This run uses the ASAP7 PDK with modified .lib files. The gates' delay, capacitance and power values were changed, so the results differ from those of the original ASAP7. The other PDK files (.lef, .gds, wire RC) are unchanged.

**src/rtl/xbus_arbiter_if.sv**
```systemverilog
// -----------------------------------------------------------------------------
// xbus_arbiter_if
// Signal bundle between the two bus masters (m0 = CPU, m1 = DMA/debug), the
// arbiter, and the decoder-facing data bus.
//   m0_*/m1_* : per-master request, lock, address, write enable, write data,
//               and the returned ack, error flag and read data.
//   bus_*     : selected transaction driven to the decoder, plus the decoder
//               read mux output and trap indication coming back.
// Modports:
//   slave  - arbiter side (takes master requests, drives the decoder bus)
//   master - environment side (masters and decoder)
// The address width comes from the ADDR_W macro (defaults to 16 bits).
// -----------------------------------------------------------------------------
`ifndef ADDR_W
`define ADDR_W 16
`endif

interface xbus_arbiter_if;
    logic                m0_req;
    logic                m0_lock;
    logic [`ADDR_W-1:0]  m0_addr;
    logic                m0_we;
    logic [31:0]         m0_data_to_wr;
    logic                m0_ack;
    logic                m0_err;
    logic [31:0]         m0_data_to_rd;

    logic                m1_req;
    logic                m1_lock;
    logic [`ADDR_W-1:0]  m1_addr;
    logic                m1_we;
    logic [31:0]         m1_data_to_wr;
    logic                m1_ack;
    logic                m1_err;
    logic [31:0]         m1_data_to_rd;

    logic                bus_sel;
    logic [`ADDR_W-1:0]  bus_addr;
    logic                bus_we;
    logic [31:0]         bus_data_to_wr;
    logic [31:0]         bus_data_to_rd;
    logic                bus_trap;

    modport slave (
        input  m0_req, m0_lock, m0_addr, m0_we, m0_data_to_wr,
        output m0_ack, m0_err, m0_data_to_rd,
        input  m1_req, m1_lock, m1_addr, m1_we, m1_data_to_wr,
        output m1_ack, m1_err, m1_data_to_rd,
        output bus_sel, bus_addr, bus_we, bus_data_to_wr,
        input  bus_data_to_rd, bus_trap
    );

    modport master (
        output m0_req, m0_lock, m0_addr, m0_we, m0_data_to_wr,
        input  m0_ack, m0_err, m0_data_to_rd,
        output m1_req, m1_lock, m1_addr, m1_we, m1_data_to_wr,
        input  m1_ack, m1_err, m1_data_to_rd,
        input  bus_sel, bus_addr, bus_we, bus_data_to_wr,
        output bus_data_to_rd, bus_trap
    );
endinterface

```
**src/rtl/xbus_arbiter.sv**
```systemverilog
// -----------------------------------------------------------------------------
// xbus_arbiter
// Two-master arbiter in front of the address decoder's single data-bus port.
// It runs one transaction at a time through a four-state sequence:
//   IDLE    : pick a winner and capture its address, write enable, data, lock
//   ISSUE   : bus_sel high for one cycle; sample the decoder trap
//   CAPTURE : sample the decoder read data
//   ACK     : one-cycle ack/err/data_to_rd to the winner
// Ports:
//   clk  - system clock
//   rst  - synchronous active-high reset
//   io   - xbus_arbiter_if.slave (master request/response and decoder bus)
// Parameter:
//   MAX_BURST (1..15) - longest locked burst before a forced re-arbitration
// Build option:
//   XARB_RR_EN - when defined, round-robin arbitration; otherwise fixed
//                priority with m0 ahead of m1.
// -----------------------------------------------------------------------------
`ifndef ADDR_W
`define ADDR_W 16
`endif

module xbus_arbiter #(
    parameter int MAX_BURST = 4
) (
    input  logic              clk,
    input  logic              rst,
    xbus_arbiter_if.slave     io
);

    typedef enum logic [1:0] {IDLE, ISSUE, CAPTURE, ACK} state_t;

    state_t              state_reg;
    logic                winner_reg;      // 0 = m0, 1 = m1
    logic                cap_lock_reg;    // winner asked to keep the grant
    logic                trap_reg;        // decoder trap sampled during ISSUE
    logic                lock_held_reg;
    logic                lock_owner_reg;
    logic [3:0]          burst_cnt_reg;

    logic                bus_sel_reg;
    logic [`ADDR_W-1:0]  bus_addr_reg;
    logic                bus_we_reg;
    logic [31:0]         bus_data_to_wr_reg;

    logic [1:0]          ack_reg;
    logic [1:0]          err_reg;
    logic [31:0]         m0_data_to_rd_reg;
    logic [31:0]         m1_data_to_rd_reg;

    // ---------------------------------------------------------------------
    // Arbitration (combinational, only acted on in IDLE)
    // ---------------------------------------------------------------------
    logic owner_req;
    logic owner_lock;
    logic lock_active;
    logic elig0;
    logic elig1;
    logic grant;
    logic pick;

    assign owner_req   = lock_owner_reg ? io.m1_req  : io.m0_req;
    assign owner_lock  = lock_owner_reg ? io.m1_lock : io.m0_lock;
    // An owner that has dropped both req and lock gives the bus up in this
    // same IDLE cycle, so the other master may already win here.
    assign lock_active = lock_held_reg && (owner_req || owner_lock);

    assign elig0 = io.m0_req && (!lock_active || !lock_owner_reg);
    assign elig1 = io.m1_req && (!lock_active ||  lock_owner_reg);
    assign grant = elig0 || elig1;

`ifdef XARB_RR_EN
    logic rr_ptr_reg;     // master favoured on a tie
    assign pick = (elig0 && elig1) ? rr_ptr_reg : elig1;
`else
    assign pick = !elig0;
`endif

    // ---------------------------------------------------------------------
    // Sequencer with registered outputs
    // ---------------------------------------------------------------------
    always_ff @(posedge clk) begin
        if (rst) begin
            state_reg          <= IDLE;
            winner_reg         <= 1'b0;
            cap_lock_reg       <= 1'b0;
            trap_reg           <= 1'b0;
            lock_held_reg      <= 1'b0;
            lock_owner_reg     <= 1'b0;
            burst_cnt_reg      <= 4'd0;
            bus_sel_reg        <= 1'b0;
            bus_addr_reg       <= '0;
            bus_we_reg         <= 1'b0;
            bus_data_to_wr_reg <= 32'd0;
            ack_reg            <= 2'b00;
            err_reg            <= 2'b00;
            m0_data_to_rd_reg  <= 32'd0;
            m1_data_to_rd_reg  <= 32'd0;
`ifdef XARB_RR_EN
            rr_ptr_reg         <= 1'b0;
`endif
        end else begin
            case (state_reg)
                IDLE: begin
                    if (lock_held_reg && !lock_active) begin
                        lock_held_reg <= 1'b0;
                        burst_cnt_reg <= 4'd0;
                    end
                    if (grant) begin
                        // The bus registers double as the capture registers,
                        // so later changes on the master side never reach
                        // the decoder.
                        winner_reg         <= pick;
                        bus_sel_reg        <= 1'b1;
                        bus_addr_reg       <= pick ? io.m1_addr       : io.m0_addr;
                        bus_we_reg         <= pick ? io.m1_we         : io.m0_we;
                        bus_data_to_wr_reg <= pick ? io.m1_data_to_wr : io.m0_data_to_wr;
                        cap_lock_reg       <= pick ? io.m1_lock       : io.m0_lock;
`ifdef XARB_RR_EN
                        rr_ptr_reg         <= ~pick;
`endif
                        state_reg          <= ISSUE;
                    end
                end
                ISSUE: begin
                    bus_sel_reg <= 1'b0;
                    trap_reg    <= io.bus_trap;
                    state_reg   <= CAPTURE;
                end
                CAPTURE: begin
                    ack_reg[winner_reg] <= 1'b1;
                    err_reg[winner_reg] <= trap_reg;
                    if (winner_reg)
                        m1_data_to_rd_reg <= io.bus_data_to_rd;
                    else
                        m0_data_to_rd_reg <= io.bus_data_to_rd;
                    state_reg <= ACK;
                end
                ACK: begin
                    ack_reg <= 2'b00;
                    err_reg <= 2'b00;
                    if (cap_lock_reg && (burst_cnt_reg < 4'(MAX_BURST - 1))) begin
                        lock_held_reg  <= 1'b1;
                        lock_owner_reg <= winner_reg;
                        burst_cnt_reg  <= burst_cnt_reg + 4'd1;
                    end else begin
                        lock_held_reg  <= 1'b0;
                        burst_cnt_reg  <= 4'd0;
                    end
                    // The req seen in this cycle belongs to the finished
                    // transaction; arbitration resumes in IDLE.
                    state_reg <= IDLE;
                end
                default: state_reg <= IDLE;
            endcase
        end
    end

    assign io.bus_sel        = bus_sel_reg;
    assign io.bus_addr       = bus_addr_reg;
    assign io.bus_we         = bus_we_reg;
    assign io.bus_data_to_wr = bus_data_to_wr_reg;

    assign io.m0_ack         = ack_reg[0];
    assign io.m0_err         = err_reg[0];
    assign io.m0_data_to_rd  = m0_data_to_rd_reg;
    assign io.m1_ack         = ack_reg[1];
    assign io.m1_err         = err_reg[1];
    assign io.m1_data_to_rd  = m1_data_to_rd_reg;

endmodule

```
**src/flat_wrapper.sv**
```systemverilog
// flat-port wrapper written by rule: the top's interface ports become plain ports
module xbus_arbiter_flat 
#(
    parameter int MAX_BURST = 4
)
  (clk, rst, io_m0_req, io_m0_lock, io_m0_addr, io_m0_we, io_m0_data_to_wr, io_m0_ack, io_m0_err, io_m0_data_to_rd, io_m1_req, io_m1_lock, io_m1_addr, io_m1_we, io_m1_data_to_wr, io_m1_ack, io_m1_err, io_m1_data_to_rd, io_bus_sel, io_bus_addr, io_bus_we, io_bus_data_to_wr, io_bus_data_to_rd, io_bus_trap);
  xbus_arbiter_if io_i ();
  input  logic clk;
  input  logic rst;
  input wire logic [$bits(io_i.m0_req)-1:0] io_m0_req;
  input wire logic [$bits(io_i.m0_lock)-1:0] io_m0_lock;
  input wire logic [$bits(io_i.m0_addr)-1:0] io_m0_addr;
  input wire logic [$bits(io_i.m0_we)-1:0] io_m0_we;
  input wire logic [$bits(io_i.m0_data_to_wr)-1:0] io_m0_data_to_wr;
  output wire logic [$bits(io_i.m0_ack)-1:0] io_m0_ack;
  output wire logic [$bits(io_i.m0_err)-1:0] io_m0_err;
  output wire logic [$bits(io_i.m0_data_to_rd)-1:0] io_m0_data_to_rd;
  input wire logic [$bits(io_i.m1_req)-1:0] io_m1_req;
  input wire logic [$bits(io_i.m1_lock)-1:0] io_m1_lock;
  input wire logic [$bits(io_i.m1_addr)-1:0] io_m1_addr;
  input wire logic [$bits(io_i.m1_we)-1:0] io_m1_we;
  input wire logic [$bits(io_i.m1_data_to_wr)-1:0] io_m1_data_to_wr;
  output wire logic [$bits(io_i.m1_ack)-1:0] io_m1_ack;
  output wire logic [$bits(io_i.m1_err)-1:0] io_m1_err;
  output wire logic [$bits(io_i.m1_data_to_rd)-1:0] io_m1_data_to_rd;
  output wire logic [$bits(io_i.bus_sel)-1:0] io_bus_sel;
  output wire logic [$bits(io_i.bus_addr)-1:0] io_bus_addr;
  output wire logic [$bits(io_i.bus_we)-1:0] io_bus_we;
  output wire logic [$bits(io_i.bus_data_to_wr)-1:0] io_bus_data_to_wr;
  input wire logic [$bits(io_i.bus_data_to_rd)-1:0] io_bus_data_to_rd;
  input wire logic [$bits(io_i.bus_trap)-1:0] io_bus_trap;
  assign io_i.m0_req = io_m0_req;
  assign io_i.m0_lock = io_m0_lock;
  assign io_i.m0_addr = io_m0_addr;
  assign io_i.m0_we = io_m0_we;
  assign io_i.m0_data_to_wr = io_m0_data_to_wr;
  assign io_m0_ack = io_i.m0_ack;
  assign io_m0_err = io_i.m0_err;
  assign io_m0_data_to_rd = io_i.m0_data_to_rd;
  assign io_i.m1_req = io_m1_req;
  assign io_i.m1_lock = io_m1_lock;
  assign io_i.m1_addr = io_m1_addr;
  assign io_i.m1_we = io_m1_we;
  assign io_i.m1_data_to_wr = io_m1_data_to_wr;
  assign io_m1_ack = io_i.m1_ack;
  assign io_m1_err = io_i.m1_err;
  assign io_m1_data_to_rd = io_i.m1_data_to_rd;
  assign io_bus_sel = io_i.bus_sel;
  assign io_bus_addr = io_i.bus_addr;
  assign io_bus_we = io_i.bus_we;
  assign io_bus_data_to_wr = io_i.bus_data_to_wr;
  assign io_i.bus_data_to_rd = io_bus_data_to_rd;
  assign io_i.bus_trap = io_bus_trap;
  xbus_arbiter #(.MAX_BURST(MAX_BURST)) u_core (.clk(clk), .rst(rst), .io(io_i));
endmodule
```
**config.mk**
```make
export PLATFORM = asap7
export DESIGN_NAME = xbus_arbiter_flat
export DESIGN_NICKNAME = d
export VERILOG_FILES = /design/src/rtl/xbus_arbiter_if.sv /design/src/rtl/xbus_arbiter.sv /design/src/flat_wrapper.sv
export SDC_FILE = /design/constraint.sdc
export NUM_CORES = 1
export LEC_CHECK = 0
export BC_NLDM_LIB_FILES = /design/modified/asap7sc7p5t_AO_RVT_FF_nldm_211120.lib /design/modified/asap7sc7p5t_INVBUF_RVT_FF_nldm_220122.lib /design/modified/asap7sc7p5t_OA_RVT_FF_nldm_211120.lib /design/modified/asap7sc7p5t_SIMPLE_RVT_FF_nldm_211120.lib /design/modified/asap7sc7p5t_SEQ_RVT_FF_nldm_220123.lib
export BUFFER_PORTS_ARGS = -buffer_cell BUFx2_ASAP7_75t_R
export CORE_MARGIN = 1.2
export CORE_UTILIZATION = 30
export CORNER = BC
export DETAILED_ROUTE_END_ITERATION = 12
export SLEW_MARGIN = 25
export SYNTH_ARGS = -nofsm -noshare
export SYNTH_HDL_FRONTEND = slang
export SYNTH_SLANG_ARGS = --single-unit
```
**constraint.sdc**
```tcl
# times in ps, capacitances in fF
create_clock -name clk -period 300 [get_ports clk]
set_clock_uncertainty 15 [all_clocks]
set_input_delay 60 -clock clk [delete_from_list [all_inputs] [get_ports clk]]
set_output_delay 60 -clock clk [all_outputs]
set_load 2 [all_outputs]
```
**asap7_excerpts/config.mk**
```make
# Excerpt of asap7/config.mk
# A value set with ?= is a default, which the design's own settings replace.
export DONT_USE_CELLS          = *x1p*_ASAP7* *xp*_ASAP7*
export DONT_USE_CELLS          += SDF* ICG*
export IO_PLACER_H             ?= M4
export IO_PLACER_V             ?= M5
export PLACE_DENSITY ?= 0.60
export MIN_ROUTING_LAYER       ?= M2
export MIN_CLK_ROUTING_LAYER   ?= M4
export MAX_ROUTING_LAYER       ?= M7
```
**asap7_excerpts/tech.lef**
```lef
# Excerpt of asap7/lef/asap7_tech_1x_201209.lef
LAYER M2
  TYPE ROUTING ;
  DIRECTION HORIZONTAL ;
  WIDTH 0.018 ;
  PITCH 0.045 0.036 ;
END M2
LAYER M3
  TYPE ROUTING ;
  DIRECTION VERTICAL ;
  PITCH 0.036 ;
  WIDTH 0.018 ;
END M3
LAYER M4
  TYPE ROUTING ;
  DIRECTION HORIZONTAL ;
  PITCH 0.048 ;
  WIDTH 0.024 ;
END M4
LAYER M5
  TYPE ROUTING ;
  DIRECTION VERTICAL ;
  PITCH 0.048 ;
  WIDTH 0.024 ;
END M5
LAYER M6
  TYPE ROUTING ;
  DIRECTION HORIZONTAL ;
  PITCH 0.064 ;
  WIDTH 0.032 ;
END M6
LAYER M7
  TYPE ROUTING ;
  DIRECTION VERTICAL ;
  PITCH 0.064 ;
  WIDTH 0.032 ;
  TYPE ROUTING ;
  DIRECTION VERTICAL ;
END M7
# Excerpt of asap7/lef/asap7sc7p5t_28_R_1x_220121a.lef
SITE asap7sc7p5t
  CLASS CORE ;
  SIZE 0.054 BY 0.270 ;
END asap7sc7p5t
```
**asap7_excerpts/setRC.tcl**
```tcl
# Excerpt of asap7/setRC.tcl
# kohm/um and fF/um, for estimates until the routed wires are extracted.
set_layer_rc -layer M2 -resistance 4.62311E-02 -capacitance 1.84542E-01
set_layer_rc -layer M3 -resistance 3.63251E-02 -capacitance 1.53955E-01
set_layer_rc -layer M4 -resistance 2.03083E-02 -capacitance 1.89434E-01
set_layer_rc -layer M5 -resistance 1.93005E-02 -capacitance 1.71593E-01
set_layer_rc -layer M6 -resistance 1.18619E-02 -capacitance 1.76146E-01
set_layer_rc -layer M7 -resistance 1.25311E-02 -capacitance 1.47030E-01
set_wire_rc -signal -resistance 3.23151E-02 -capacitance 1.73323E-01
set_wire_rc -clock -resistance 5.13971E-02 -capacitance 1.44549E-01
```
**asap7_excerpts/modified/cells.lib**
```liberty
/* Modified .lib (not the original ASAP7 values) */
/* Excerpt of the modified library that the flow read. Cells: for some kinds of gate, the type with
   the most instances after synthesis of the first run. It also covers part of the worst setup path
   after synthesis of the first run. Some of that path's arcs have their delay table, with only the
   index points near the path's slews and loads. Of an arc's conditions, only those that set its
   delay on the path are kept. Further tables are examples, with their first few index points only.
   All files have the units and conditions of the first. Other cells, attributes and tables are
   omitted. */
/* /design/modified/asap7sc7p5t_AO_RVT_FF_nldm_211120.lib (modified) */
library (asap7sc7p5t_AO_RVT_FF_nldm_211120) {
  delay_model : table_lookup;
  capacitive_load_unit (1,ff);
  leakage_power_unit : "1pW";
  time_unit : "1ps";
  voltage_unit : "1V";
  nom_voltage : 0.77;
  lu_table_template (delay_template_7x7_x1) {
    variable_1 : input_net_transition;
    variable_2 : total_output_net_capacitance;
  }
  cell (AO21x1_ASAP7_75t_R) {
    area : 0.08748;
    leakage_power () {
      value : 126.303;
    }
    pin (Y) {
      direction : output;
      function : "(A1 * A2) + (B)";
    }
    pin (A1) {
      direction : input;
      capacitance : 0.570407;
    }
    pin (A2) {
      direction : input;
      capacitance : 0.583439;
    }
    pin (B) {
      direction : input;
      capacitance : 0.583706;
    }
  }
  cell (AO31x2_ASAP7_75t_R) {
    area : 0.23328;
    pin (Y) {
      direction : output;
      function : "(A1 * A2 * A3) + (B)";
      timing () {
        related_pin : "A3";
        timing_sense : positive_unate;
        timing_type : combinational;
        cell_rise (delay_template_7x7_x1) {
          index_1 ("20, 40, 80");
          index_2 ("1.44, 2.88, 5.76");
          values ( \
            "9.44126, 10.7985, 13.1303", \
            "10.3947, 11.7749, 14.1337", \
            "11.8541, 13.2648, 15.6569" \
          );
        }
      }
    }
    pin (A1) {
      direction : input;
      capacitance : 1.13768;
    }
    pin (A2) {
      direction : input;
      capacitance : 1.06506;
    }
    pin (A3) {
      direction : input;
      capacitance : 1.05579;
    }
    pin (B) {
      direction : input;
      capacitance : 0.916293;
    }
  }
}
/* /design/modified/asap7sc7p5t_INVBUF_RVT_FF_nldm_220122.lib (modified) */
library (asap7sc7p5t_INVBUF_RVT_FF_nldm_211120) {
  lu_table_template (delay_template_7x7_x1) {
    variable_1 : input_net_transition;
    variable_2 : total_output_net_capacitance;
  }
  cell (BUFx2_ASAP7_75t_R) {
    area : 0.0729;
    leakage_power () {
      value : 133.077;
    }
    pin (Y) {
      direction : output;
      function : "A";
      timing () {
        related_pin : "A";
        timing_sense : positive_unate;
        timing_type : combinational;
        cell_rise (delay_template_7x7_x1) {
          index_1 ("10, 20");
          index_2 ("2.88, 5.76, 11.52, 23.04");
          values ( \
            "11.3437, 14.1341, 19.41, 29.7805", \
            "13.1921, 15.9755, 21.2506, 31.6284" \
          );
        }
      }
    }
    pin (A) {
      direction : input;
      capacitance : 0.663598;
    }
  }
  cell (BUFx3_ASAP7_75t_R) {
    area : 0.08748;
    pin (Y) {
      direction : output;
      function : "A";
      timing () {
        related_pin : "A";
        timing_sense : positive_unate;
        timing_type : combinational;
        cell_rise (delay_template_7x7_x1) {
          index_1 ("5, 10, 20");
          index_2 ("5.76, 11.52");
          values ( \
            "10.9946, 14.6086", \
            "12.0118, 15.6206", \
            "13.8682, 17.4478" \
          );
        }
      }
    }
    pin (A) {
      direction : input;
      capacitance : 0.79754;
    }
  }
  cell (INVx1_ASAP7_75t_R) {
    area : 0.04374;
    leakage_power () {
      value : 61.3185;
    }
    pin (Y) {
      direction : output;
      function : "!A";
      timing () {
        related_pin : "A";
        timing_sense : negative_unate;
        timing_type : combinational;
        cell_rise (delay_template_7x7_x1) {
          index_1 ("5, 10");
          index_2 ("0.72, 1.44, 2.88");
          values ( \
            "4.06697, 5.61338, 8.64149", \
            "5.22433, 6.9302, 9.94468" \
          );
        }
      }
    }
    pin (A) {
      direction : input;
      capacitance : 0.670042;
    }
  }
}
/* /design/modified/asap7sc7p5t_OA_RVT_FF_nldm_211120.lib (modified) */
library (asap7sc7p5t_OA_RVT_FF_nldm_211120) {
  lu_table_template (delay_template_7x7_x1) {
    variable_1 : input_net_transition;
    variable_2 : total_output_net_capacitance;
  }
  power_lut_template (power_template_7x7_x1) {
    variable_1 : input_transition_time;
    variable_2 : total_output_net_capacitance;
  }
  cell (OA211x2_ASAP7_75t_R) {
    area : 0.11664;
    leakage_power () {
      value : 104.376;
    }
    pin (Y) {
      direction : output;
      function : "(A1 * B * C) + (A2 * B * C)";
      timing () {
        related_pin : "B";
        timing_sense : positive_unate;
        timing_type : combinational;
        when : "(A1 * !A2 * C)";
        cell_rise (delay_template_7x7_x1) {
          index_1 ("5, 10, 20");
          index_2 ("1.44, 2.88");
          values ( \
            "19.9853, 22.859", \
            "21.0047, 23.8775", \
            "23.1398, 26.0131" \
          );
        }
      }
      internal_power () {
        related_pin : "C";
        when : "(!A1 * A2 * B)";
        rise_power (power_template_7x7_x1) {
          index_1 ("5, 10, 20");
          index_2 ("1.44, 2.88");
          values ( \
            "0.295083, 0.302797", \
            "0.292346, 0.299799", \
            "0.28895, 0.295246" \
          );
        }
      }
    }
    pin (A1) {
      direction : input;
      capacitance : 0.535754;
    }
    pin (A2) {
      direction : input;
      capacitance : 0.564715;
    }
    pin (B) {
      direction : input;
      capacitance : 0.432647;
    }
    pin (C) {
      direction : input;
      capacitance : 0.442788;
    }
  }
}
/* /design/modified/asap7sc7p5t_SIMPLE_RVT_FF_nldm_211120.lib (modified) */
library (asap7sc7p5t_SIMPLE_RVT_FF_nldm_250407) {
  lu_table_template (delay_template_7x7) {
    variable_1 : input_net_transition;
    variable_2 : total_output_net_capacitance;
  }
  power_lut_template (power_template_7x7) {
    variable_1 : input_transition_time;
    variable_2 : total_output_net_capacitance;
  }
  cell (AND3x1_ASAP7_75t_R) {
    area : 0.08748;
    cell_leakage_power : 72.865;
    leakage_power () {
      value : 72.865;
    }
    pin (Y) {
      direction : output;
      function : "(A * B * C)";
      timing () {
        related_pin : "C";
        timing_sense : positive_unate;
        timing_type : combinational;
        cell_rise (delay_template_7x7) {
          index_1 ("5, 10");
          index_2 ("0.72, 1.44");
          values ( \
            "14.9069, 17.1733", \
            "15.4895, 17.7517" \
          );
        }
      }
    }
    pin (A) {
      direction : input;
      capacitance : 0.561857;
    }
    pin (B) {
      direction : input;
      capacitance : 0.526704;
    }
    pin (C) {
      direction : input;
      capacitance : 0.555059;
    }
  }
  cell (NAND2x1_ASAP7_75t_R) {
    area : 0.08748;
    cell_leakage_power : 108.804;
    leakage_power () {
      value : 108.804;
    }
    pin (Y) {
      direction : output;
      function : "(!A) + (!B)";
      timing () {
        related_pin : "A";
        timing_sense : negative_unate;
        timing_type : combinational;
        cell_rise (delay_template_7x7) {
          index_1 ("5, 10");
          index_2 ("0.72, 1.44, 2.88");
          values ( \
            "4.49787, 5.65918, 7.91659", \
            "5.44851, 6.61676, 8.88954" \
          );
        }
      }
      internal_power () {
        related_pin : "B";
        rise_power (power_template_7x7) {
          index_1 ("5, 10");
          index_2 ("0.72, 1.44");
          values ( \
            "0.378128, 0.413417", \
            "0.344875, 0.375492" \
          );
        }
      }
    }
    pin (A) {
      direction : input;
      capacitance : 1.15451;
    }
    pin (B) {
      direction : input;
      capacitance : 1.15619;
    }
  }
  cell (NOR2x1_ASAP7_75t_R) {
    area : 0.08748;
    cell_leakage_power : 44.4967;
    leakage_power () {
      value : 44.4967;
    }
    pin (Y) {
      direction : output;
      function : "(!A * !B)";
      timing () {
        related_pin : "A";
        timing_sense : negative_unate;
        timing_type : combinational;
        cell_rise (delay_template_7x7) {
          index_1 ("5, 10, 20");
          index_2 ("0.72, 1.44, 2.88");
          values ( \
            "6.52121, 8.33682, 11.8879", \
            "7.69256, 9.56612, 13.135", \
            "9.20163, 11.4354, 15.401" \
          );
        }
      }
    }
    pin (A) {
      direction : input;
      capacitance : 1.07855;
    }
    pin (B) {
      direction : input;
      capacitance : 1.09315;
    }
  }
  cell (OR2x2_ASAP7_75t_R) {
    area : 0.08748;
    pin (Y) {
      direction : output;
      function : "(A) + (B)";
      timing () {
        related_pin : "A";
        timing_sense : positive_unate;
        timing_type : combinational;
        cell_rise (delay_template_7x7) {
          index_1 ("10, 20");
          index_2 ("1.44, 2.88, 5.76");
          values ( \
            "14.26, 16.3742, 20.1181", \
            "16.9073, 19.0215, 22.7554" \
          );
        }
      }
    }
    pin (A) {
      direction : input;
      capacitance : 0.453554;
    }
    pin (B) {
      direction : input;
      capacitance : 0.451913;
    }
  }
  cell (OR3x1_ASAP7_75t_R) {
    area : 0.08748;
    cell_leakage_power : 108.482;
    leakage_power () {
      value : 108.482;
    }
    pin (Y) {
      direction : output;
      function : "(A) + (B) + (C)";
    }
    pin (A) {
      direction : input;
      capacitance : 0.516419;
    }
    pin (B) {
      direction : input;
      capacitance : 0.484418;
    }
    pin (C) {
      direction : input;
      capacitance : 0.510552;
    }
  }
}
/* /design/modified/asap7sc7p5t_SEQ_RVT_FF_nldm_220123.lib (modified) */
library (asap7sc7p5t_SEQ_RVT_FF_nldm_220123) {
  lu_table_template (delay_template_7x7) {
    variable_1 : input_net_transition;
    variable_2 : total_output_net_capacitance;
  }
  power_lut_template (passive_power_template_7x1) {
    variable_1 : input_transition_time;
  }
  cell (DFFHQNx1_ASAP7_75t_R) {
    area : 0.2916;
    leakage_power () {
      value : 185.359;
    }
    pin (QN) {
      direction : output;
      function : "IQN";
      timing () {
        related_pin : "CLK";
        timing_sense : non_unate;
        timing_type : rising_edge;
        cell_rise (delay_template_7x7) {
          index_1 ("5, 10, 20");
          index_2 ("0.72, 1.44");
          values ( \
            "34.43, 37.8279", \
            "36.0344, 39.3917", \
            "38.6495, 42.0495" \
          );
        }
      }
    }
    pin (CLK) {
      direction : input;
      capacitance : 0.558551;
      internal_power () {
        when : "(!D * !QN)";
        fall_power (passive_power_template_7x1) {
          index_1 ("5, 10, 20");
          values ( \
            "1.06571, 1.05711, 1.04945" \
          );
        }
      }
    }
    pin (D) {
      direction : input;
      capacitance : 0.664844;
    }
    ff (IQN,IQNN) {
      clocked_on : "CLK";
      next_state : "!D";
    }
  }
}
```
Results with the modified .lib:
Yosys cells after proc, flatten, opt, wreduce, memory -nomap -nowiden --
Index checks and enable logic that the tools add are counted.
Cells by class: add/subtract/negate cells 1, order comparisons 3, equal/unequal tests 5, mux-type cells 21, bitwise gates (word level) 2, reduce and logical (&&, ||, !) cells 23
Operators by type and width (number):
- 32-bit two-way mux | 1
- 16-bit two-way mux | 1
- 2-bit AND reduction | 6
- 1-bit two-way mux | 8
- 4-bit two-way mux | 2
- 2-bit one-hot mux with 2 select lines | 2
- 2-bit one-hot mux with 4 select lines | 1
- 4-bit one-hot mux with 2 select lines | 1
- 1-bit logical AND | 6
- 2-bit nonzero test | 3
- 4-bit by 1-bit adder with 4-bit output, second input constant | 1
- 2-bit equality test, second input constant | 2
- 1-bit logical OR | 4
- 4-bit by 2-bit < comparator with 1-bit output, second input constant | 1
- 2-bit by 1-bit inequality test with 1-bit output, second input constant | 2
- 1-bit one-hot mux with 2 select lines | 2
- 1-bit logical NOT | 3
- 2-bit bitwise mux | 1
- 2-bit by 1-bit equality test with 1-bit output, second input constant | 1
- 2-bit logical NOT | 1
- 1-bit by 2-bit < comparator with 1-bit output, second input constant | 1
- 2-bit two-way mux | 1
- 2-bit OR | 1
- 1-bit demux with 1-bit select | 1
- 2 further kinds | 2
Storage, ports and cells: flip-flop bits (word level) 129, bits of input ports 137, output and inout port bits 118, logic and storage cells 70

Longest topological paths before layout --
Gate-level depths: netlist of the first run.
word-level depth 9, mapped depth 7, depth with buffers taken out 4

Least setup slack after synthesis of the first run --
OpenSTA, ideal clock, no wires.
path kind input port to flip-flop, start point in io_m0_req, end point reg u_core.bus_data_to_wr_reg[21] (netlist: u_core.io.bus_data_to_wr[21]), setup time 15.5 ps, data arrival time 157.8 ps, data required time 269.5 ps, path slack 111.7 ps, cell stages on the path 7, buffers on the path 3, path through BUFx3 > OR2x2 > AND3x1 > BUFx3 > BUFx2 > AO31x2 > OA211x2
Between the ends: longest elaborated chain between the ends 8, elaborated cells on any way between the ends 11, those cells by class 2 x mux; 9 x reduce/logical
RTL lines:
- start, declared | line flat_wrapper.sv:10 | input wire logic [$bits(io_i.m0_req)-1:0] io_m0_req;
- 1-bit two-way mux | line xbus_arbiter.sv:62 | assign owner_req = lock_owner_reg ? io.m1_req : io.m0_req;
- 1-bit logical OR | line xbus_arbiter.sv:66 | assign lock_active = lock_held_reg && (owner_req || owner_lock);
- 1-bit logical AND | line xbus_arbiter.sv:66
- 1-bit logical NOT | line xbus_arbiter.sv:68, xbus_arbiter.sv:69
- 1-bit logical OR (on tied branches) | line xbus_arbiter.sv:68, xbus_arbiter.sv:69
- 1-bit logical AND (on tied branches) | line xbus_arbiter.sv:68, xbus_arbiter.sv:69
- 1-bit logical OR | line xbus_arbiter.sv:70 | assign grant = elig0 || elig1;
- 2-bit AND reduction (no line)
- end signal, assigned | line xbus_arbiter.sv:117 | bus_data_to_wr_reg <= pick ? io.m1_data_to_wr : io.m0_data_to_wr;
- end, declared | line xbus_arbiter.sv:44 | logic [31:0] bus_data_to_wr_reg;
Parallel ways exist; a longest one is shown, timed or not. A chain may end at the register's enable or synchronous reset.

Final worst setup path of the first run --
start point reg u_core.state_reg[1], end point reg u_core.bus_data_to_wr_reg[31] (netlist: u_core.io.bus_data_to_wr[31])
Between the ends: longest elaborated chain between the ends 2
RTL lines:
- start, declared | line xbus_arbiter.sv:33 | state_t state_reg;
- start signal, assigned | line xbus_arbiter.sv:84 | state_reg <= IDLE;
- start signal, assigned | line xbus_arbiter.sv:122 | state_reg <= ISSUE;
- start signal, assigned | line xbus_arbiter.sv:128 | state_reg <= CAPTURE;
- 2-bit logical NOT | line xbus_arbiter.sv:103 | case (state_reg)
- 2-bit AND reduction (no line)
Every way passes these cells.

Cells and area after synthesis of the first run, for the excerpt's cell types --
Cells by type:
- OA211x2 | number 169, area of all instances 19.712 um^2
- DFFHQNx1 | number 127, area of all instances 37.033 um^2
- INVx1 | number 127, area of all instances 5.555 um^2
- NAND2x1 | number 70, area of all instances 6.124 um^2
- AO21x1 | number 54, area of all instances 4.724 um^2
- BUFx2 | number 54, area of all instances 3.937 um^2
- AO31x2 | number 50, area of all instances 11.664 um^2
- BUFx3 | number 9, area of all instances 0.787 um^2
- NOR2x1 | number 6, area of all instances 0.525 um^2
- OR3x1 | number 5, area of all instances 0.437 um^2
- AND3x1 | number 3, area of all instances 0.262 um^2
- OR2x2 | number 3, area of all instances 0.262 um^2
- other types (12) | number 32, area of all instances 4.155 um^2
- total | number 709, area of all instances 95.178 um^2

Worst setup path after synthesis of the first run, arc by arc --
OpenSTA, ideal clock, no wires.
Launch: path kind input port to flip-flop, input arrival 60.0 ps
Arc by arc:
- BUFx3 | arc A -> Y, transitions rise -> rise, slew at the input 0.0 ps, load capacitance 6.07 fF, arc delay 10.2 ps
- OR2x2 | arc A -> Y, transitions rise -> rise, slew at the input 10.3 ps, load capacitance 1.65 fF, arc delay 14.7 ps
- AND3x1 | arc C -> Y, transitions rise -> rise, slew at the input 7.7 ps, load capacitance 0.80 fF, arc delay 15.5 ps
- BUFx3 | arc A -> Y, transitions rise -> rise, slew at the input 8.6 ps, load capacitance 6.25 fF, arc delay 12.0 ps
- BUFx2 | arc A -> Y, transitions rise -> rise, slew at the input 10.6 ps, load capacitance 10.56 fF, arc delay 18.6 ps
- AO31x2 | arc A3 -> Y, transitions rise -> rise, slew at the input 23.1 ps, load capacitance 0.43 fF, arc delay 8.6 ps
- OA211x2 | arc B -> Y, transitions rise -> rise, slew at the input 3.7 ps, load capacitance 0.66 fF, arc delay 18.2 ps
End of the path: data arrival time 157.8 ps, data required time 269.5 ps, path slack 111.7 ps

Results with the modified .lib:
==> flow_summary.ini, run 1 <==
[hold_path]
whs_path_depth = 2
holdPathEnd = u_core.state_reg[1]$_SDFFE_PP0P_
hold_path.class = primary input to flip-flop
min-delay-start = rst

[pwr]
switchingPower_w = 0.0005329
intPower_w = 0.001973
swShare_pct = 21.26
p_comb_share_pct = 18.5
pwr-share-seq_pct = 43.2
peakVddDrop_mv = 5.829
leakage_nw = 93.01
power_frac_clock_pct = 38.2
p_per_area_nw_per_um2 = 21070

[clocking]
clock_sinks = 127
cts_setup_buffers = 0
cts-hold-fix-buffers = 0
root_buffer = BUFx4
cts_tree = done
clkSlewWorstSetupHoldPaths_ps = 8
cts_max_path_buffers = 2
cts_resized = 0
insertion_delay_ps = 45
numCtsBuffers = 17
h-tree-depth = 4

[global_route]
grt_max_degree = 123
grt_use_m4_pct = 5.236
grt.total_usage_pct = 7.228
grt_use_m2_pct = 17.46
grt_first_pass_wirelength_um = 3752
busiest_layer = M2
m3_usage_pct = 11.46
grt_overflow = 0
grt_pass1_vias = 6756

[routing]
vias_per_cell = 6.962
dr.pass1.iters = 4
routedWlPerCell_um = 2.333
drt.antenna.violating_nets = 0
via_count = 7401
drt-initial-drc-count = 201
finalWirelength_um = 2480
drcViolationCount = 0

[synthesis]
syn_area_per_cell_um2 = 0.1342
syn-instance-count = 709
yosysSeqAreaShare_pct = 38.91
ys_types = 24
ys_seq_elements = 127
synth_area_um2 = 95.18
ys_warn_count = 1
syn-num-nets = 846

[sta]
hold_viol = 0
rsz0062_at_grt = no
fin_crit_sh_pct = 74.80
slew_viol_final = 0
worstMarginPinSlew_ps = 122.6
finalSetupTns_ps = 0
relSlewSlack_pct = 61.68
period_needed_ps = 224.4
setup_violations = 0
max_freq_mhz = 4456

[critical_path]
timing.reg2reg.setup_slack_ps = 76
cp-start-kind = flip-flop
cp.required_ps = 315
critPathMaxStageDelay_ps = 68
r2r-start = u_core.state_reg[1]$_SDFFE_PP0P_
worstPathCellList = AND3x2 > BUFx6f > AO31x2 > OA211x2
worstSetupPathType = flip-flop to flip-flop
r2r-end = u_core.io.bus_data_to_wr[31]$_SDFFE_PP0P_
crit_slowest_cell = DFFHQNx1
worst-r2r-cell-count = 4
path_max_fanout = 40
critPathCaptureType = flip-flop
worstPathArrival_ps = 239

[floorplan]
core_area_um2 = 311.8
rows = 65
boundaryPins = 255
die_x_um = 20.21
die_area_um2 = 408.5
dieHeight_um = 20.21
initial_core_util_pct = 30.53

[finish]
syn_to_final_growth_pct = 24.94
register_area_um2 = 37.03
most-common-layout-cells = BUFx2 (254), OA211x2 (169), INVx1 (127), DFFHQNx1 (127), NAND2x1 (70)
post_layout_nonfiller_instances = 1063
layout_commonest_cell = BUFx2
multi_input_area_um2 = 46.13
final_core_util_pct = 38.14
layout-drive-gt1-share_pct = 57.45
n_antenna_cell = 0
n_fill_cell = 1526
num-nets-final = 1057

[job]
maxCapViolations = 0

[placement]
place_inst = 1031
dp_hpwl_um = 1759
gp_congestion = 0.5620
io_buffer_count = 254

[run_status]
status = complete, no violations
[stage by stage]
step	total power, W	worst slack (ps)	area (um2)	hold slack [ps]
2_1_floorplan	0.001448	111.7	95.18	26.09
3_3_place_gp	0.001570	62.91	112.6	23.74
3_5_place_dp	0.001571	62.12	112.6	24.11
4_1_cts	0.002523	88.66	118.9	5.135
5_1_grt	0.002560	72.44	118.9	2.916
6_report	0.002506	75.59	118.9	4.682
[routing by layer]
metal | share of wire [%] | wire length [um]
M7 | 0 | 0
M3 | 39 | 967
M2 | 43 | 1073
M5 | 3.2 | 79
M4 | 15 | 360
M6 | 0 | 0
[worst max-delay path, delay by kind of cell (launching register included)]
family | cells | cell delay [ps]
buffers and inverters | 1 | 18
AND/OR/NAND/NOR | 1 | 49
flip-flops | 1 | 68
AO/OA/AOI/OAI | 2 | 29
[cell usage after synthesis (all sizes together)]
cell	number	area, um2
OA211	169	19.71
INV	128	5.613
DFFHQN	127	37.03
BUF	75	6.474
NAND2	70	6.124
AO21	54	4.724
AO31	50	11.66
NOR2	6	0.5249
OA21	6	0.6124
OR3	5	0.4374
OR2	4	0.3791
AND3	3	0.2624
AOI21	3	0.3499
OAI21	2	0.2333
OR4	2	0.2041
AND4	1	0.1021
AO22	1	0.1312
NAND3	1	0.2916
NOR3	1	0.1604
OA22	1	0.1458
[how the worst max path moves through the flow]
stage / startpoint / endpoint / slack [ps] / cells past startpoint
global route: u_core.state_reg[1]$_SDFFE_PP0P_ / u_core.io.m1_data_to_rd[25]$_SDFFE_PP0P_ / 72 / 3
global placement: io_m0_req / u_core.io.bus_addr[5]$_SDFFE_PP0P_ / 63 / 4
detailed placement: io_m0_req / u_core.io.bus_addr[11]$_SDFFE_PP0P_ / 62 / 4
CTS: u_core.state_reg[1]$_SDFFE_PP0P_ / u_core.io.bus_addr[4]$_SDFFE_PP0P_ / 89 / 3
finish: u_core.state_reg[1]$_SDFFE_PP0P_ / u_core.io.bus_data_to_wr[31]$_SDFFE_PP0P_ / 76 / 4
floorplan: io_m0_req / u_core.io.bus_data_to_wr[21]$_SDFFE_PP0P_ / 112 / 7
[cell families (layout without fill, tap and decap cells)]
kind of cell           Yosys count  in the layout  share of synthesized area [%]
AO/OA/AOI/OAI                  286            286                          39.48
buffers and inverters          203            427                          12.70
flip-flops                     127            127                          38.91
AND/OR/NAND/NOR                 93             93                          8.915
[layout make-up]
type	instances	share of cell area, %
Multi-Input combinational cell	379	38.79
Sequential cell	127	31.14
Timing Repair Buffer	267	16.82
Inverter	128	4.720
Clock buffer	25	4.598
Tap cell	130	3.188
Clock inverter	7	0.7357
[power groups by stage]
stage,combinational (W),sequential [W],clock [W]
final,0.000464,0.00108,0.000958
after detailed placement,0.000466,0.00111,0
after CTS,0.000468,0.00108,0.000970
after global routing,0.000486,0.00108,0.000990
after global placement,0.000465,0.00111,0
after floorplan,0.000347,0.00110,0
Power figures use the tool's default switching activity.
==> run 2, diff against run 1 <==
Settings changed: ABC_AREA set to 1.
Clock period 300 ps to 230 ps, I/O delays scaled along.
Results with the modified .lib:
==> flow_summary.ini, run 2 <==
[run_status]
status = complete, no violations

[clocking]
insertion_delay_ps = 42
clock_sinks = 127
cts_tree = done
root_buffer = BUFx4
clkSlewWorstSetupHoldPaths_ps = 13
cts_max_path_buffers = 2
cts_resized = 0
h-tree-depth = 4
numCtsBuffers = 17

[floorplan]
die_area_um2 = 405.9
rows = 65
core_area_um2 = 309.9
initial_core_util_pct = 30.49
die_x_um = 20.15
dieHeight_um = 20.15
boundaryPins = 255

[placement]
gp_congestion = 0.5352
dp_hpwl_um = 1764
io_buffer_count = 254

[critical_path]
worst-r2r-cell-count = 7
critPathMaxStageDelay_ps = 58
path_max_fanout = 20
r2r-start = u_core.state_reg[1]$_SDFFE_PP0P_
cp.required_ps = 247
timing.reg2reg.setup_slack_ps = 45
worstSetupPathType = flip-flop to flip-flop
worstPathArrival_ps = 201
cp-start-kind = flip-flop
worstPathCellList = INVx2 > NAND2x1 > INVx2 > NAND2x2 > BUFx3 > OA21x2 > OA21x2
r2r-end = u_core.io.m0_data_to_rd[5]$_SDFFE_PP0P_
critPathCaptureType = flip-flop
crit_start = u_core.state_reg[1]$_SDFFE_PP0P_
critPathCapture = u_core.io.m0_data_to_rd[5]$_SDFFE_PP0P_
crit_slowest_cell = DFFHQNx1

[synthesis]
yosysTopAreaCell = DFFHQNx1
yosys-top-cells-area = DFFHQNx1 (39%), AOI21x1 (20%), OA21x2 (14%), AOI211x1 (9.6%), INVx1 (8.6%)
synth_area_um2 = 94.49
yosysSeqAreaShare_pct = 39.19
syn-num-nets = 888
synth_top_area_share_pct = 39.19
post-synth-top-count-cell = INVx1
ys_types = 20
synth_common_cells = INVx1 (186), AOI21x1 (159), OA21x2 (130)
syn_area_per_cell_um2 = 0.1258
ys_warn_count = 1
syn-instance-count = 751
ys_seq_elements = 127
ys.flop_type = DFFHQNx1
async_reset_ff_share_pct = 0

[global_route]
grt.total_usage_pct = 7.242
grt_max_degree = 71
grt_first_pass_wirelength_um = 3806
grt_overflow = 0
grt_pass1_vias = 7428

[pwr]
leakage_nw = 99.04
peakVddDrop_mv = 6.251
p_per_area_nw_per_um2 = 25620

[finish]
n_antenna_cell = 0
num-nets-final = 1256
layout_commonest_cell = BUFx2
multi_input_area_um2 = 44.19
register_area_um2 = 37.03
syn_to_final_growth_pct = 38.57
n_fill_cell = 1559
most-common-layout-cells = BUFx2 (388), INVx1 (186), AOI21x1 (159)
layout-drive-gt1-share_pct = 51.50

[sta]
hold_viol = 0
relSlewSlack_pct = 46.63
max_freq_mhz = 5410
finalSetupTns_ps = 0
hold_ws_ps = 3.088
fin_crit_sh_pct = 80.37
rsz0062_at_grt = no
worstMarginPinSlew_ps = 170.8
period_needed_ps = 184.8
setup_violations = 0
slew_viol_final = 0

[routing]
drcViolationCount = 0
drt-initial-drc-count = 42
dr.pass1.iters = 4
via_count = 7708
vias_per_cell = 6.108
finalWirelength_um = 2409
drt.antenna.violating_nets = 0
routedWlPerCell_um = 1.909

[hold_path]
hold_path.class = primary input to flip-flop
min-delay-start = io_m1_addr[13]

[job]
maxCapViolations = 0
==> run 2: cell count changes in the layout (fill, tap and decap cells not counted), moves of 52 or more <==
cell | before | now
OA21x2 | 6 | 130
INVx1 | 127 | 186
BUFx2 | 254 | 388
AOI211x1 | 0 | 52
OA211x2 | 169 | 3
AOI21x1 | 3 | 159
NAND2x1 | 70 | 9
==> run 2: worst min-delay path by stage <==
stage / end / slack [ps] / cells after the start
floorplan: u_core.io.bus_sel$_SDFFE_PP0P_ / 16 / 1
global placement: u_core.io.bus_sel$_SDFFE_PP0P_ / 17 / 1
detailed placement: u_core.io.bus_sel$_SDFFE_PP0P_ / 17 / 1
CTS: u_core.io.bus_data_to_wr[5]$_SDFFE_PP0P_ / 2 / 6
global route: u_core.io.bus_addr[13]$_SDFFE_PP0P_ / 1 / 6
finish: u_core.io.bus_addr[13]$_SDFFE_PP0P_ / 3 / 6
==> run 2: where the power goes <==
part           total, W  switching [W]  leakage (nW)  internal [W]
Clock           0.00126       0.000443          9.23      0.000821
Combinational  0.000683       0.000331          64.4      0.000352
Sequential      0.00141      0.0000236          25.4       0.00138
==> run 2: routing by layer <==
layer | vias to the layer above | routed length (um) | GRT usage, %
M1 | 3168 | - | -
M2 | 3993 | 962 | 16.29
M3 | 422 | 1039 | 12.92
M4 | 125 | 280 | 3.981
M5 | 0 | 126 | 2.533
M6 | 0 | 0 | 0
M7 | - | 0 | 0
==> run 2: stage by stage <==
step                      utilization [%]  instance area, um2  instances  worst slack [ps]  power (W)
final                               42.25               130.9       1262             45.16   0.003355
after global routing                42.25               130.9       1262             37.60   0.003430
after floorplan                         -               94.49        751             77.82   0.001867
after detailed placement            36.78               114.0       1096             43.64   0.002052
after global placement              36.78               114.0       1096             44.81   0.002050
after CTS                           42.25               130.9       1262             44.38   0.003374
==> run 2: cells by family (layout without fill, tap and decap cells) <==
| family | Yosys count | count (layout) | synth area share (%) |
|---|---|---|---|
| and+or+nand+nor | 20 | 20 | 1.975 |
| buffers and inverters | 249 | 630 | 14.04 |
| DFF | 127 | 127 | 39.19 |
| AOI/OAI and AO/OA | 355 | 355 | 44.79 |
==> run 2: final cells by class <==
class,instances,share of cell area [%]
clock inverters,8,1.436
inverters,191,6.436
clock buffers,24,4.064
well taps,130,2.895
repair buffers,407,23.14
multi-input cells,375,33.75
flip-flops and latches,127,28.28
==> run 2: critical path: cells and delay by family (launching register included) <==
kind	cells	cell delay, ps
AOI/OAI and AO/OA	2	37
and+or+nand+nor	2	18
DFF	1	58
buffers and inverters	3	37
==> run 2: what timing repair did <==
action	in CTS	in global routing
hold buffers	134	0
setup buffers	0	0
endpoints found under the hold margin	50	0
==> run 3, diff against run 2 <==
Settings changed: ABC_AREA 1 to 0.
Clock period 230 ps to 150 ps, I/O delays scaled along.
Results with the modified .lib:
==> flow_summary.ini, run 3 (synthesis results as in run 1) <==
[routing]
vias_per_cell = 6.621
drt-initial-drc-count = 184
drt.antenna.violating_nets = 0
via_count = 8488
dr.pass1.iters = 4
routedWlPerCell_um = 2.166
drcViolationCount = 0
finalWirelength_um = 2777

[finish]
register_area_um2 = 37.05
layout-drive-gt1-share_pct = 66.93
syn_to_final_growth_pct = 47.24
n_fill_cell = 1488
layout_commonest_cell = BUFx2
multi_input_area_um2 = 46.89
most-common-layout-cells = BUFx2 (361), OA211x2 (169), DFFHQNx1 (126)
num-nets-final = 1277
final_core_util_pct = 44.95
fin_area_um2 = 140.1
n_antenna_cell = 0

[critical_path]
path_max_fanout = 11
worstPathArrival_ps = 180
cp-start-kind = flip-flop
worstSetupPathType = flip-flop to flip-flop
critPathCaptureType = flip-flop
cp.required_ps = 166

[clocking]
root_buffer = BUFx4
clkSlewWorstSetupHoldPaths_ps = 11
h-tree-depth = 4
insertion_delay_ps = 43
numCtsBuffers = 17
cts_tree = done
clock_sinks = 127
cts_max_path_buffers = 2

[sta]
period_needed_ps = 164.1
relSlewSlack_pct = 80.85
setup_slack_ps = -14.12
rsz0062_at_grt = yes
fin_crit_sh_pct = 109.4
setup_violations = 109
max_freq_mhz = 6093
finalSetupTns_ps = -825.3
worstMarginPinSlew_ps = 61.30
slew_viol_final = 0
hold_viol = 0

[job]
maxCapViolations = 0

[hold_path]
hold_path.class = primary input to flip-flop

[global_route]
grt_pass1_vias = 7761
grt_first_pass_wirelength_um = 4145
grt_overflow = 0
grt_max_degree = 49
grt.total_usage_pct = 7.921

[floorplan]
die_area_um2 = 408.5
initial_core_util_pct = 30.53
core_area_um2 = 311.8
die_x_um = 20.21
rows = 65
boundaryPins = 255
dieHeight_um = 20.21

[placement]
dpl_worst_slack_ps = -17.66
io_buffer_count = 254
dp_hpwl_um = 1976
place_area_um2 = 117.7
gp_congestion = 0.5593

[pwr]
swShare_pct = 22.21
intPower_w = 0.003968
p_per_area_nw_per_um2 = 36400
switchingPower_w = 0.001133
p_comb_share_pct = 23.4
leakage_nw = 132.0
total_power_w = 0.005101
power_frac_clock_pct = 34.3
peakVddDrop_mv = 10.87
pwr-share-seq_pct = 42.3

[run_status]
status = complete, but fails checks
violations = setup timing
run 3: changes by cell type in the layout (fill, tap and decap cells not counted), sizes merged, moves of 50 or more:
cell,before,now
AOI21,159,3
AOI211,52,0
AO31,0,50
INV,194,136
OA21,130,6
NAND2,11,70
BUF,431,509
OA211,3,169
run 3: final cells by class:
cell class | instances | share of cell area (%)
Timing Repair Buffer | 487 | 29.29
Multi-Input combinational cell | 379 | 33.46
Sequential cell | 127 | 26.44
Tap cell | 130 | 2.705
Clock inverter | 9 | 0.7699
Inverter | 128 | 4.026
Clock buffer | 22 | 3.319
run 3: path summary, 6_finish.rpt:
check	depth (start not counted)	from	slack, ps	endpoint
max	5	u_core.lock_owner_reg$_SDFFE_PP0P_	-14	u_core.io.bus_data_to_wr[30]$_SDFFE_PP0P_
min	4	io_m1_data_to_wr[22]	2	u_core.io.bus_data_to_wr[22]$_SDFFE_PP0P_
max reg2reg	5	u_core.lock_owner_reg$_SDFFE_PP0P_	-14	u_core.io.bus_data_to_wr[30]$_SDFFE_PP0P_
min reg2reg	3	u_core.err_reg[1]$_SDFFE_PP0P_	24	u_core.err_reg[1]$_SDFFE_PP0P_
run 3: worst max-delay path: stages, from the launching register on:
cell and delay, ps:
DFFHQNx1 39, OR2x2 18, OR3x2 30, NAND3x2 14, BUFx4f 13, OA211x2 20
run 3: per-stage QoR:
stage / hold WS [ps] / instances
final: 2.157 / 1282
after global placement: 23.44 / 1079
after global routing: 0.08631 / 1282
after floorplan: 19.72 / 709
after detailed placement: 24.04 / 1079
after CTS: 1.120 / 1248
run 3: what timing repair did:
action / in CTS / in global routing
hold buffers: 119 / 2
resized for setup: 39 / 32
setup buffers: 10 / 29
pin swaps: 6 / 25
gates cloned: 9 / 3
endpoints found under the setup margin: 120 / 152
endpoints found under the hold margin: 122 / 2
run 3: metal layers:
metal	global-route usage, %	wire (um)	vias up
M1	-	-	3318
M2	18.39	1141	4515
M5	1.910	77	0
M7	0	0	-
M6	0	0	0
M3	14.19	1196	559
M4	4.437	361	96
run 3: power by group through the flow:
stage          logic [W]  clock network, W  registers (W)
3_3_place_gp    0.000997                 0        0.00221
3_5_place_dp     0.00100                 0        0.00221
5_1_grt          0.00124           0.00180        0.00216
4_1_cts          0.00114           0.00176        0.00216
6_report         0.00119           0.00175        0.00216
2_1_floorplan   0.000702                 0        0.00220
